==> config.mk <==
export PLATFORM = asap7
export DESIGN_NAME = cory_unpack2
export DESIGN_NICKNAME = d
export VERILOG_FILES = /design/src/rtl/cory_unpack2.sv
export SDC_FILE = /design/constraint.sdc
export NUM_CORES = 1
export LEC_CHECK = 0
export BUFFER_PORTS_ARGS = -buffer_cell BUFx4_ASAP7_75t_R
export CORE_ASPECT_RATIO = 0.75
export CORE_UTILIZATION = 51
export CORNER = BC
export DETAILED_ROUTE_END_ITERATION = 12
export GPL_TIMING_DRIVEN = 0
export PLACE_DENSITY = 0.84
export SLEW_MARGIN = 10
export SYNTH_ARGS = -nofsm -noshare
export SYNTH_HDL_FRONTEND = slang
export SYNTH_SLANG_ARGS = --single-unit
==> constraint.sdc <==
# times in ps, capacitances in fF
create_clock -name clk -period 240 [get_ports clk]
set_input_delay 12 -clock clk [delete_from_list [all_inputs] [get_ports clk]]
set_output_delay 12 -clock clk [all_outputs]
set_load 2 [all_outputs]
==> src/rtl/cory_unpack2.sv <==
// Splits each A-bit input beat into two independently handshaked output fields.
// Optional accepted-beat counter o_cnt is included when CORY_UNPACK2_CNT_EN is defined.
module cory_unpack2 #(
  parameter int N  = 16,
  parameter int Z0 = N,
  parameter int Z1 = N,
  parameter int A  = Z0 + Z1
) (
  input  logic          clk,
  input  logic          reset,
  input  logic          i_a_v,
  input  logic [A-1:0]  i_a_d,
  output logic          o_a_r,
  output logic          o_z0_v,
  output logic [Z0-1:0] o_z0_d,
  input  logic          i_z0_r,
  output logic          o_z1_v,
  output logic [Z1-1:0] o_z1_d,
`ifdef CORY_UNPACK2_CNT_EN
  output logic [15:0]   o_cnt,
`endif
  input  logic          i_z1_r
);

  logic [A-1:0] r_d;
  logic         r_p0;
  logic         r_p1;
  logic         w_a_hs;
  logic         w_z0_hs;
  logic         w_z1_hs;

  // Ready when every still-pending side is being drained this cycle.
  assign o_a_r   = (~r_p0 | i_z0_r) & (~r_p1 | i_z1_r);
  assign w_a_hs  = i_a_v & o_a_r;
  assign w_z0_hs = r_p0 & i_z0_r;
  assign w_z1_hs = r_p1 & i_z1_r;

  always_ff @(posedge clk) begin
    if (reset) begin
      r_d  <= '0;
      r_p0 <= 1'b0;
      r_p1 <= 1'b0;
    end else if (w_a_hs) begin
      r_d  <= i_a_d;
      r_p0 <= 1'b1;
      r_p1 <= 1'b1;
    end else begin
      if (w_z0_hs) r_p0 <= 1'b0;
      if (w_z1_hs) r_p1 <= 1'b0;
    end
  end

  assign o_z0_v = r_p0;
  assign o_z0_d = r_d[Z0-1:0];
  assign o_z1_v = r_p1;
  assign o_z1_d = r_d[A-1:Z0];

`ifdef CORY_UNPACK2_CNT_EN
  logic [15:0] r_cnt;

  always_ff @(posedge clk) begin
    if (reset) begin
      r_cnt <= '0;
    end else if (w_a_hs) begin
      r_cnt <= r_cnt + 16'd1;
    end
  end

  assign o_cnt = r_cnt;
`endif

`ifdef SIM
`ifdef CORY_MON
  cory_monitor #(.N(Z0)) u_mon_z0 (
    .clk   (clk),
    .reset (reset),
    .i_v   (o_z0_v),
    .i_d   (o_z0_d),
    .i_r   (i_z0_r)
  );
  cory_monitor #(.N(Z1)) u_mon_z1 (
    .clk   (clk),
    .reset (reset),
    .i_v   (o_z1_v),
    .i_d   (o_z1_d),
    .i_r   (i_z1_r)
  );
`endif
`endif

endmodule

# After elaboration in Yosys (flattened, before gate mapping)
# Cells that the tools add are included.
# totals
register_bits	34
input_bits	37
elab_cells	17
output_inout_bits	35
# classes
mux	4
reduce_logical	2
n_bitwise	8
# ops
operator	count
1-bit AND	4
1-bit two-way mux	4
2-bit nonzero test	2
1-bit NOT	2
1-bit bitwise OR	2

# Logic depth before layout (Yosys ltp)
# Gate-level depths: netlist of run 1.
# depth
depth_word	5
ltp_mapped	4
mapped_depth_nobuf	3

# Least setup slack after synthesis of run 1
# OpenSTA, ideal clock, no wires.
# synth_path
path_kind	reg-to-reg
from	register r_p0, in the netlist o_z0_v
to	register r_d[13]
n_path_buf	1
required_time_ps	229.9
setup_time_ps	10.1
path_stages_with_launch	5
period_less_slack_ps	149.2
setup_slack_ps	90.8
arrival_time_ps	139.1
cell_sequence	DFFHQNx1 OA221x2 BUFx6f OR2x2 OA211x2
# synth_via
elab_chain_cells	4
# synth_lines
item	line_no	text
start: declaration	26	logic r_p0;
start signal: assignment	41	r_p0 <= 1'b0;
start signal: assignment	45	r_p0 <= 1'b1;
start signal: assignment	48	if (w_z0_hs) r_p0 <= 1'b0;
1-bit NOT	33	assign o_a_r = (~r_p0 | i_z0_r) & (~r_p1 | i_z1_r);
1-bit bitwise OR	33	
1-bit AND	33	
1-bit AND	34	assign w_a_hs = i_a_v & o_a_r;
end signal: assignment	44	r_d <= i_a_d;
end: declaration	25	logic [A-1:0] r_d;
# No other way between the ends.
# A chain may end at the register's enable or synchronous reset.

# Final worst setup path of run 1
# layout_path
from	register r_p0, in the netlist o_z0_v
to	register r_d[1]
# The elaborated chain is that of the path after synthesis.

==> flow_metrics.tcl, run 1 <==
set metrics [dict create \
    track_usage_pct 9.05 \
    critPathLaunchType "flip-flop" \
    cts_tree "done" \
    cp.required_ps 277 \
    drive_gt1_share_pct 71.4 \
    cp_max_fo 10 \
    diodes 0 \
    fp.dieW_um 9.21 \
    final_common_cell "BUFx4" \
    coreArea_um2 36.6 \
    r2r-start "o_z0_v" \
    fin_crit_ps 154 \
    final-max-slew-violation-count 0 \
    clock_sinks 34 \
    final_cell_mix "BUFx4 (71), BUFx2 (44), INVx1 (35)" \
    initial_core_util_pct 54.3 \
    dp_hpwl_um 357 \
    max_freq_mhz 6510 \
    post_drt_wl_per_cell_um 1.58 \
    tns_ps 0 \
    ant_nets 0 \
    numPortBuffers 71 \
    syn_inst 150 \
    yosysTopAreaCell "DFFHQNx1" \
    tightest_slew_ps 33.4 \
    ys_warn_count 1 \
    fin_nets 298 \
    synth_area_um2 19.9 \
    htree_levels 2 \
    clockBufferDepth 2 \
    path_class "reg2reg" \
    syn_area_per_cell_um2 0.132 \
    synth_compound_area_share_pct 21.6 \
    synth.distinct_cells 14 \
    hold_violations 0 \
    reg2reg_slack_ps 86 \
    whs_path_depth 3 \
    skew_ps 2.39 \
    std_cell_rows 19 \
    synth_xor_area_share_pct 0 \
    crit_path_end_kind "flip-flop" \
    cts_buffers 5 \
    min_from "i_z0_r" \
    hold_end "o_z0_v" \
    synth.top_cells.by_area "DFFHQNx1 (50%), OA211x2 (18%), OR2x2 (12%), INVx1 (7.7%), OR2x4 (2.3%)" \
    cts_root_buf "BUFx2" \
    status "complete, no violations" \
    path_clk_slew_ps 23 \
    gp_congestion 0.538 \
    drt-pass1-iter-count 4 \
    synth_top_area_share_pct 49.9 \
    rsz0062_at_grt "false" \
    synth_adder_area_share_pct 0 \
    p_total_w 0.000535 \
    synth_nets 187 \
    grt_pass1_vias 1745 \
    grt_pass1_wl_um 773 \
    yosys.area_share.simple_pct 16.4 \
    clk_latency_ps 37 \
    drc 0 \
    vdd_drop_max_mv 5.28 \
    ioPinCount 72 \
    synth_comb_area_leader "compound AO/OA/AOI/OAI gates" \
    gr-total-overflow 0 \
    via_per_inst 5.61 \
    fin_crit_sh_pct 64.0 \
    setup_viol 0 \
    reg2reg_depth 4 \
    drt_wl_total_um 475 \
    slew-limit-headroom_pct 89.6 \
    leakagePower_nw 20.4 \
    fp.dieH_um 7.41 \
    drv_cap 0 \
    dieArea_um2 68.2 \
    initialDrtViolationCount 47 \
    syn2layout_area_growth_pct 57.7 \
    grt_max_degree 11 \
    power_density_nw_per_um2 17100 \
    cp.arrival_ps 190 \
    min_path_type "in2reg" \
    yosysSeqAreaShare_pct 49.9 \
    timing.rr.end "r_d[1]" \
    synth_seq_cells 34 \
    vias 1682 \
]
Yosys cell counts:
cell type	count
DFFHQNx1	34
AND3x1	1
OA22x2	1
OA221x2	1
INVx1	35
NOR2x1	3
OA211x2	31
OR2x4	4
OR2x2	27
NAND2x1	1
BUFx6f	3
AO21x1	1
OA21x2	2
BUFx2	6
layout make-up:
cell class	count	area, um^2
clock buffer	8	0.714
tap	38	1.11
inverter	35	1.53
multi-input combinational	72	7.55
sequential	34	9.91
buffer	9	0.875
fill	159	5.22
timing repair buffer	104	9.65
critical path, stage by stage, from the launching register on:
cell and delay, ps:
DFFHQNx1 49, OA221x2 41, BUFx6f 20, OR2x2 16, OA211x2 24
cell families after synthesis:
| logic type | after synthesis |
|---|---|
| compound gates | 36 |
| buf+inv | 44 |
| flops | 34 |
| simple gates | 36 |
routing by layer:
| metal | GRT usage (%) | vias to the layer above | routed length, um |
|---|---|---|---|
| M5 | 4.27 | 0 | 37 |
| M7 | 0 | - | 0 |
| M3 | 18.3 | 108 | 221 |
| M2 | 18.2 | 833 | 177 |
| M4 | 3.84 | 43 | 39 |
| M6 | 0 | 0 | 0 |
| M1 | - | 698 | - |
how the worst max path moves through the flow:
stage	from	endpoint	slack, ps	depth (start not counted)
3_3_place_gp	o_z0_v	r_d[16]	85	4
2_1_floorplan	o_z0_v	r_d[13]	91	4
6_report	o_z0_v	r_d[1]	86	4
3_5_place_dp	o_z0_v	r_d[4]	84	4
4_1_cts	o_z0_v	r_d[4]	88	4
5_1_grt	o_z0_v	r_d[26]	83	4
registers in the layout, summed over array words and instances (netlist names):
name,flops
o_z0_v,1
o_z1_v,1
r_d,32
stage by stage:
stage | hold slack, ps | cell area [um^2] | util (%) | cells | setup WS (ps)
floorplan | 19.5 | 19.9 | - | 150 | 90.8
global placement | 37.2 | 28.2 | 77.2 | 259 | 84.6
detailed placement | 38.3 | 28.2 | 77.2 | 259 | 84.3
CTS | 0.517 | 31.3 | 85.7 | 300 | 88.3
global route | 0.202 | 31.3 | 85.7 | 300 | 82.9
finish | 0.310 | 31.3 | 85.7 | 300 | 86.4
what timing repair did:
item,CTS,global route
resized for setup,0,0
setup buffers,0,0
hold endpoints to repair,33,0
hold buffers,33,0
where the power goes:
group | internal [W] | switching, W | total [W]
sequential | 0.000235 | 0.00000668 | 0.000242
combinational | 0.000105 | 0.0000567 | 0.000162
clock | 0.0000580 | 0.0000725 | 0.000131
No activity file was read; power rests on OpenSTA's default activity.
==> run 2, diff against run 1 <==
--- a/config.mk
+++ b/config.mk
@@ -5,13 +5,14 @@
 export SDC_FILE = /design/constraint.sdc
 export NUM_CORES = 1
 export LEC_CHECK = 0
+export ABC_AREA = 1
 export BUFFER_PORTS_ARGS = -buffer_cell BUFx4_ASAP7_75t_R
 export CORE_ASPECT_RATIO = 0.75
-export CORE_UTILIZATION = 51
+export CORE_UTILIZATION = 46
 export CORNER = BC
 export DETAILED_ROUTE_END_ITERATION = 12
 export GPL_TIMING_DRIVEN = 0
-export PLACE_DENSITY = 0.84
+export PLACE_DENSITY = 0.76
 export SLEW_MARGIN = 10
 export SYNTH_ARGS = -nofsm -noshare
 export SYNTH_HDL_FRONTEND = slang
==> constraint.sdc (replaced) <==
# times in ps, capacitances in fF
create_clock -name clk -period 140 [get_ports clk]
set_input_delay 7 -clock clk [delete_from_list [all_inputs] [get_ports clk]]
set_output_delay 7 -clock clk [all_outputs]
set_load 2 [all_outputs]
==> run 2 against run 1 <==
The flow now finishes with violations (negative setup slack). Flip-flop and latch count stayed put. Synthesized area increased by 36%. Routed wire length up 32%. Sequential share of layout area fell by 8.4 points. Cell area grew 36%. Final cell count grew 27%. Via count increased by 30%. Hold slack better by 0.63 ps. Global-route usage shrank 1.2 points. Die area increased by 38%. Register-to-register slack got worse by 94 ps. Sequential power increased by 66%.
==> flow_metrics.tcl, run 2 <==
set metrics [dict create \
    status "finished with violations" \
    violations "negative setup slack" \
    cts_tree "done" \
    fin_nets 369 \
    critPathLaunchType "flip-flop" \
    final_common_cell "BUFx4" \
    fp.dieW_um 10.9 \
    synth.most_common_cell "INVx1" \
    fp.dieH_um 8.65 \
    tightest_slew_ps 48.5 \
    skew_ps 3.12 \
    gr-total-overflow 0 \
    ant_nets 0 \
    synth_common_cells "INVx1 (36), AOI21x1 (34), DFFHQNx1 (34), NAND3x1 (32), OAI21x1 (32)" \
    drt_wl_total_um 628 \
    final_cell_mix "BUFx4 (68), BUFx2 (59), INVx1 (36)" \
    hold_violations 0 \
    cts_buffers 5 \
    cp_max_fo 2 \
    placed_cell_area_um2 35.5 \
    final_cell_area_um2 42.7 \
    post_drt_wl_per_cell_um 1.65 \
    initial_core_util_pct 47.5 \
    drive_gt1_share_pct 49.5 \
    syn2layout_area_growth_pct 57.6 \
    clock_sinks 34 \
    grt_pass1_vias 2089 \
    min_path_type "in2reg" \
    drc 0 \
    synth_area_um2 27.1 \
    setup_ws_ps -7.35 \
    path_class "reg2out" \
    dieArea_um2 93.9 \
    setup_viol 31 \
    fin_crit_sh_pct 105 \
    p_sw_share_pct 30.8 \
    slew-limit-headroom_pct 84.9 \
    htree_levels 2 \
    clockBufferDepth 2 \
    wl_m4_um 60 \
    fin_crit_ps 147 \
    rsz0062_at_grt "true" \
    via_per_inst 5.73 \
    grt_max_degree 11 \
    syn_area_per_cell_um2 0.142 \
    vias 2185 \
    synth.top_cells.by_area "DFFHQNx1 (37%), NAND3x1 (19%), AOI21x1 (15%), OAI21x1 (14%), INVx1 (5.8%)" \
    crit_path_end_kind "output port" \
    pwr-share-clk_pct 23.1 \
    dp_hpwl_um 393 \
    ys_async_sr_fraction_pct 0 \
    synth_flop_cell "DFFHQNx1" \
    drv_cap 0 \
    regMostFlops "r_d" \
    p_total_w 0.000983 \
    path_clk_slew_ps 24 \
    clk_latency_ps 38 \
    synth.distinct_cells 14 \
    grt_pass1_wl_um 949 \
    max_freq_mhz 6790 \
    p_int_w 0.000680 \
    synth_seq_cells 34 \
    synth_nets 228 \
    ioPinCount 72 \
    seqPwrFrac_pct 40.8 \
    coreArea_um2 57.0 \
    ys_warn_count 1 \
    yosysSeqAreaShare_pct 36.6 \
    synth_top_area_share_pct 36.6 \
    vdd_drop_max_mv 5.94 \
    wl_m2_um 246 \
    numPortBuffers 69 \
    diodes 0 \
    final-max-slew-violation-count 0 \
    cts_root_buf "BUFx2" \
    p_comb_share_pct 36.1 \
    route.m3.wl_um 286 \
    hold_ws_ps 0.936 \
    largest_register_ffs 32 \
    power_density_nw_per_um2 23000 \
    syn_inst 191 \
    std_cell_rows 24 \
    initialDrtViolationCount 56 \
    cp.arrival_ps 140 \
    track_usage_pct 7.85 \
    yosysTopAreaCell "DFFHQNx1" \
    gp_congestion 0.510 \
    cp.required_ps 133 \
    drt-pass1-iter-count 2 \
    p_sw_w 0.000303 \
    leakagePower_nw 27.5 \
]
## run 2: cell types whose count changed after synthesis, sizes merged, moves of 8 or more
cell	before	now
OAI21	0	32
OA211	31	0
NAND3	0	32
BUF	9	17
OR2	31	0
AOI21	0	34
## run 2: through the flow
| step | instances | setup slack [ps] | utilization [%] | setup TNS (ps) |
|---|---|---|---|---|
| finish | 381 | -7.35 | 74.8 | -147 |
| global route | 381 | -12.8 | 74.8 | -303 |
| CTS | 361 | -5.75 | 70.1 | -129 |
| detailed placement | 308 | -3.99 | 62.3 | -91.7 |
| global placement | 308 | -3.83 | 62.3 | -83.1 |
| floorplan | 191 | 1.62 | - | 0 |
## run 2: layout make-up
type                       count  area, um^2
buffer                        17        2.49
clock buffer                   8       0.714
fill                         309        14.3
inverter                      37        1.63
multi-input combinational    103        13.7
sequential                    34        9.91
tap                           48        1.40
timing repair buffer         134        12.8
## run 2: per-layer routing
metal	vias up	GRT usage, %	part of all wire (%)
M1	899	-	-
M2	1115	17.5	39
M3	132	14.0	46
M4	39	3.71	9.6
M5	0	3.30	5.6
M6	0	0	0
M7	-	0	0
## run 2: final timing paths
kind,from,to,slack [ps],depth (start not counted)
worst max-delay path,o_z0_v,o_a_r,-7,4
worst min-delay path,i_a_d[16],r_d[16],0.9,4
worst max register to register,o_z0_v,r_d[5],-7,6
worst min register to register,r_d[8],r_d[8],44,3
## run 2: repair_timing
item	4_1_cts	5_1_grt
hold buffers	39	12
gates cloned	1	4
setup endpoints to repair	31	34
resized for setup	13	19
setup buffers	5	4
pin swaps	3	7
hold endpoints to repair	34	12
## run 2: cells by family (layout without fill, tap and decap cells)
group	Yosys count	count (layout)	share of synthesized area, %
buffers and inverters	54	196	13.6
AND/OR/NAND/NOR	36	36	20.9
AO/OA/AOI/OAI	67	67	29.0
flip-flops	34	34	36.6
## run 2: worst max-delay path, cell delays in order (launching register included)
cell,delay (ps)
DFFHQNx1,47
NOR2x2,14
NOR2x2,13
BUFx12f,15
BUFx6f,11
## run 2: power by group through the flow
stage | registers [W] | logic, W | clock network, W
floorplan | 0.000416 | 0.000175 | 0
global placement | 0.000416 | 0.000270 | 0
detailed placement | 0.000417 | 0.000272 | 0
CTS | 0.000401 | 0.000313 | 0.000227
global route | 0.000403 | 0.000368 | 0.000239
finish | 0.000401 | 0.000355 | 0.000227
==> run 3, diff against run 2 <==
--- a/config.mk
+++ b/config.mk
@@ -8,11 +8,11 @@
 export ABC_AREA = 1
 export BUFFER_PORTS_ARGS = -buffer_cell BUFx4_ASAP7_75t_R
 export CORE_ASPECT_RATIO = 0.75
-export CORE_UTILIZATION = 46
+export CORE_UTILIZATION = 39
 export CORNER = BC
 export DETAILED_ROUTE_END_ITERATION = 12
 export GPL_TIMING_DRIVEN = 0
-export PLACE_DENSITY = 0.76
+export PLACE_DENSITY = 0.67
 export SLEW_MARGIN = 10
 export SYNTH_ARGS = -nofsm -noshare
 export SYNTH_HDL_FRONTEND = slang
==> run 3 against run 2 <==
The run still ends with negative setup slack unresolved. Clock-buffer cell count did not move. Combinational power fell by 5.9%. Hold slack improved by 0.10 ps. Die area rose by 14%. Via count fell by 5.7%. Core utilization fell by 13 points. Critical path type is now reg2reg.
==> flow_metrics.tcl, run 3 (synthesized netlist as in run 2, its figures left out) <==
set metrics [dict create \
    status "finished with violations" \
    violations "negative setup slack" \
    cts_root_buf "BUFx2" \
    slowest_stage "DFFHQNx1" \
    diodes 0 \
    via_per_inst 5.54 \
    hold_violations 0 \
    stdcell_count 372 \
    leakagePower_nw 26.4 \
    timing.critical_path.mode_cell "NOR2x2" \
    final-max-slew-violation-count 0 \
    cp.depth 7 \
    vias 2061 \
    setup_ws_ps -7.17 \
    fin_util_pct 61.7 \
    setup_viol 32 \
    coreArea_um2 67.1 \
    ioPinCount 72 \
    gp_congestion 0.526 \
    regMostFlops "r_d" \
    initial_core_util_pct 40.4 \
    clk_latency_ps 38 \
    numPortBuffers 69 \
    clock_sinks 34 \
    skew_ps 2.66 \
    largest_register_ffs 32 \
    power_density_nw_per_um2 23800 \
    fin_nets 356 \
    cp.arrival_ps 178 \
    grt_pass1_vias 2066 \
    reg2reg_depth 7 \
    fin_crit_sh_pct 105 \
    cp.required_ps 171 \
    fp.dieH_um 9.22 \
    dp_hpwl_um 414 \
    hold_ws_ps 1.04 \
    drc 0 \
    clockBufferDepth 2 \
    std_cell_rows 26 \
    gr-total-overflow 0 \
    drt-pass1-iter-count 2 \
    cp_cell_sequence "NOR2x2 > NOR2x2 > BUFx6f > BUFx3 > NAND3x1 > BUFx2 > AOI21x1" \
    path_class "reg2reg" \
    max_freq_mhz 6790 \
    crit_path_end_kind "flip-flop" \
    cp_max_fo 7 \
    htree_levels 2 \
    cts_buffers 5 \
    syn2layout_area_growth_pct 52.8 \
    cts_tree "done" \
    cp_num_buf_inv 3 \
    path_clk_slew_ps 24 \
    drt_wl_total_um 574 \
    post_drt_wl_per_cell_um 1.54 \
    slew-limit-headroom_pct 84.6 \
    drive_gt1_share_pct 47.2 \
    tightest_slew_ps 49.2 \
    worst_path_dominant_cell_family "buffers and inverters" \
    track_usage_pct 6.91 \
    critPathLaunchType "flip-flop" \
    slowest_delay_ps 48 \
    dieArea_um2 107 \
    whs_path_depth 4 \
    ant_nets 0 \
    fp.dieW_um 11.6 \
    drv_cap 0 \
    fin_crit_ps 147 \
    rsz0062_at_grt "true" \
    final_common_cell "BUFx4" \
    grt_max_degree 11 \
    dp_cells 312 \
    initialDrtViolationCount 23 \
    vdd_drop_max_mv 7.46 \
    grt_pass1_wl_um 937 \
    p_total_w 0.000984 \
    min_path_type "in2reg" \
    final_cell_mix "BUFx4 (68), BUFx2 (48), INVx1 (35)" \
]
[run 3: worst reg2reg max path: cells and delay by family (launching register included)]
kind / cells / stage delay (ps)
AO/OA/AOI/OAI: 1 / 8
buffers and inverters: 3 / 51
flip-flops: 1 / 48
AND/OR/NAND/NOR: 3 / 34
[run 3: timing repair]
item                                    4_1_cts  5_1_grt
setup buffers                                 5        6
endpoints found under the setup margin       31       32
hold endpoints to repair                     34        1
resized for setup                            15        8
hold buffers                                 38        1
pin swaps                                     4        7
gates cloned                                  1        1
[run 3: path summary, 6_finish.rpt]
kind,slack (ps),startpoint,end
hold reg to reg,44,r_d[0],r_d[0]
hold / removal,1,i_a_d[25],r_d[25]
setup / recovery,-7,o_z0_v,r_d[22]
setup reg to reg,-7,o_z0_v,r_d[22]
[run 3: where the power goes]
group	leakage, nW	total [W]	internal [W]	switching [W]
combinational	20.3	0.000334	0.000174	0.000161
clock	0.576	0.000248	0.000122	0.000126
sequential	5.52	0.000402	0.000394	0.00000791
[run 3: layout make-up]
type                       instances  area [um^2]
clock buffer                       8        0.787
sequential                        34         9.91
tap                               52         1.52
multi-input combinational        103         13.5
inverter                          37         1.65
timing repair buffer             121         11.4
fill                             339         25.7
buffer                            17         2.61
[run 3: layer usage]
layer	GRT usage (%)	wire length, um	part of all wire [%]
M2	15.7	236	41
M3	11.8	249	43
M4	3.70	56	9.8
M5	2.90	31	5.4
M6	0	0	0
M7	0	0	0
[run 3: metrics by stage]
stage	setup TNS [ps]	setup WS [ps]	area, um^2
finish	-164	-7.17	41.4
global route	-317	-12.2	41.4
CTS	-133	-6.52	40.2
detailed placement	-110	-5.25	35.6
global placement	-105	-4.52	35.6
floorplan	0	1.62	27.1
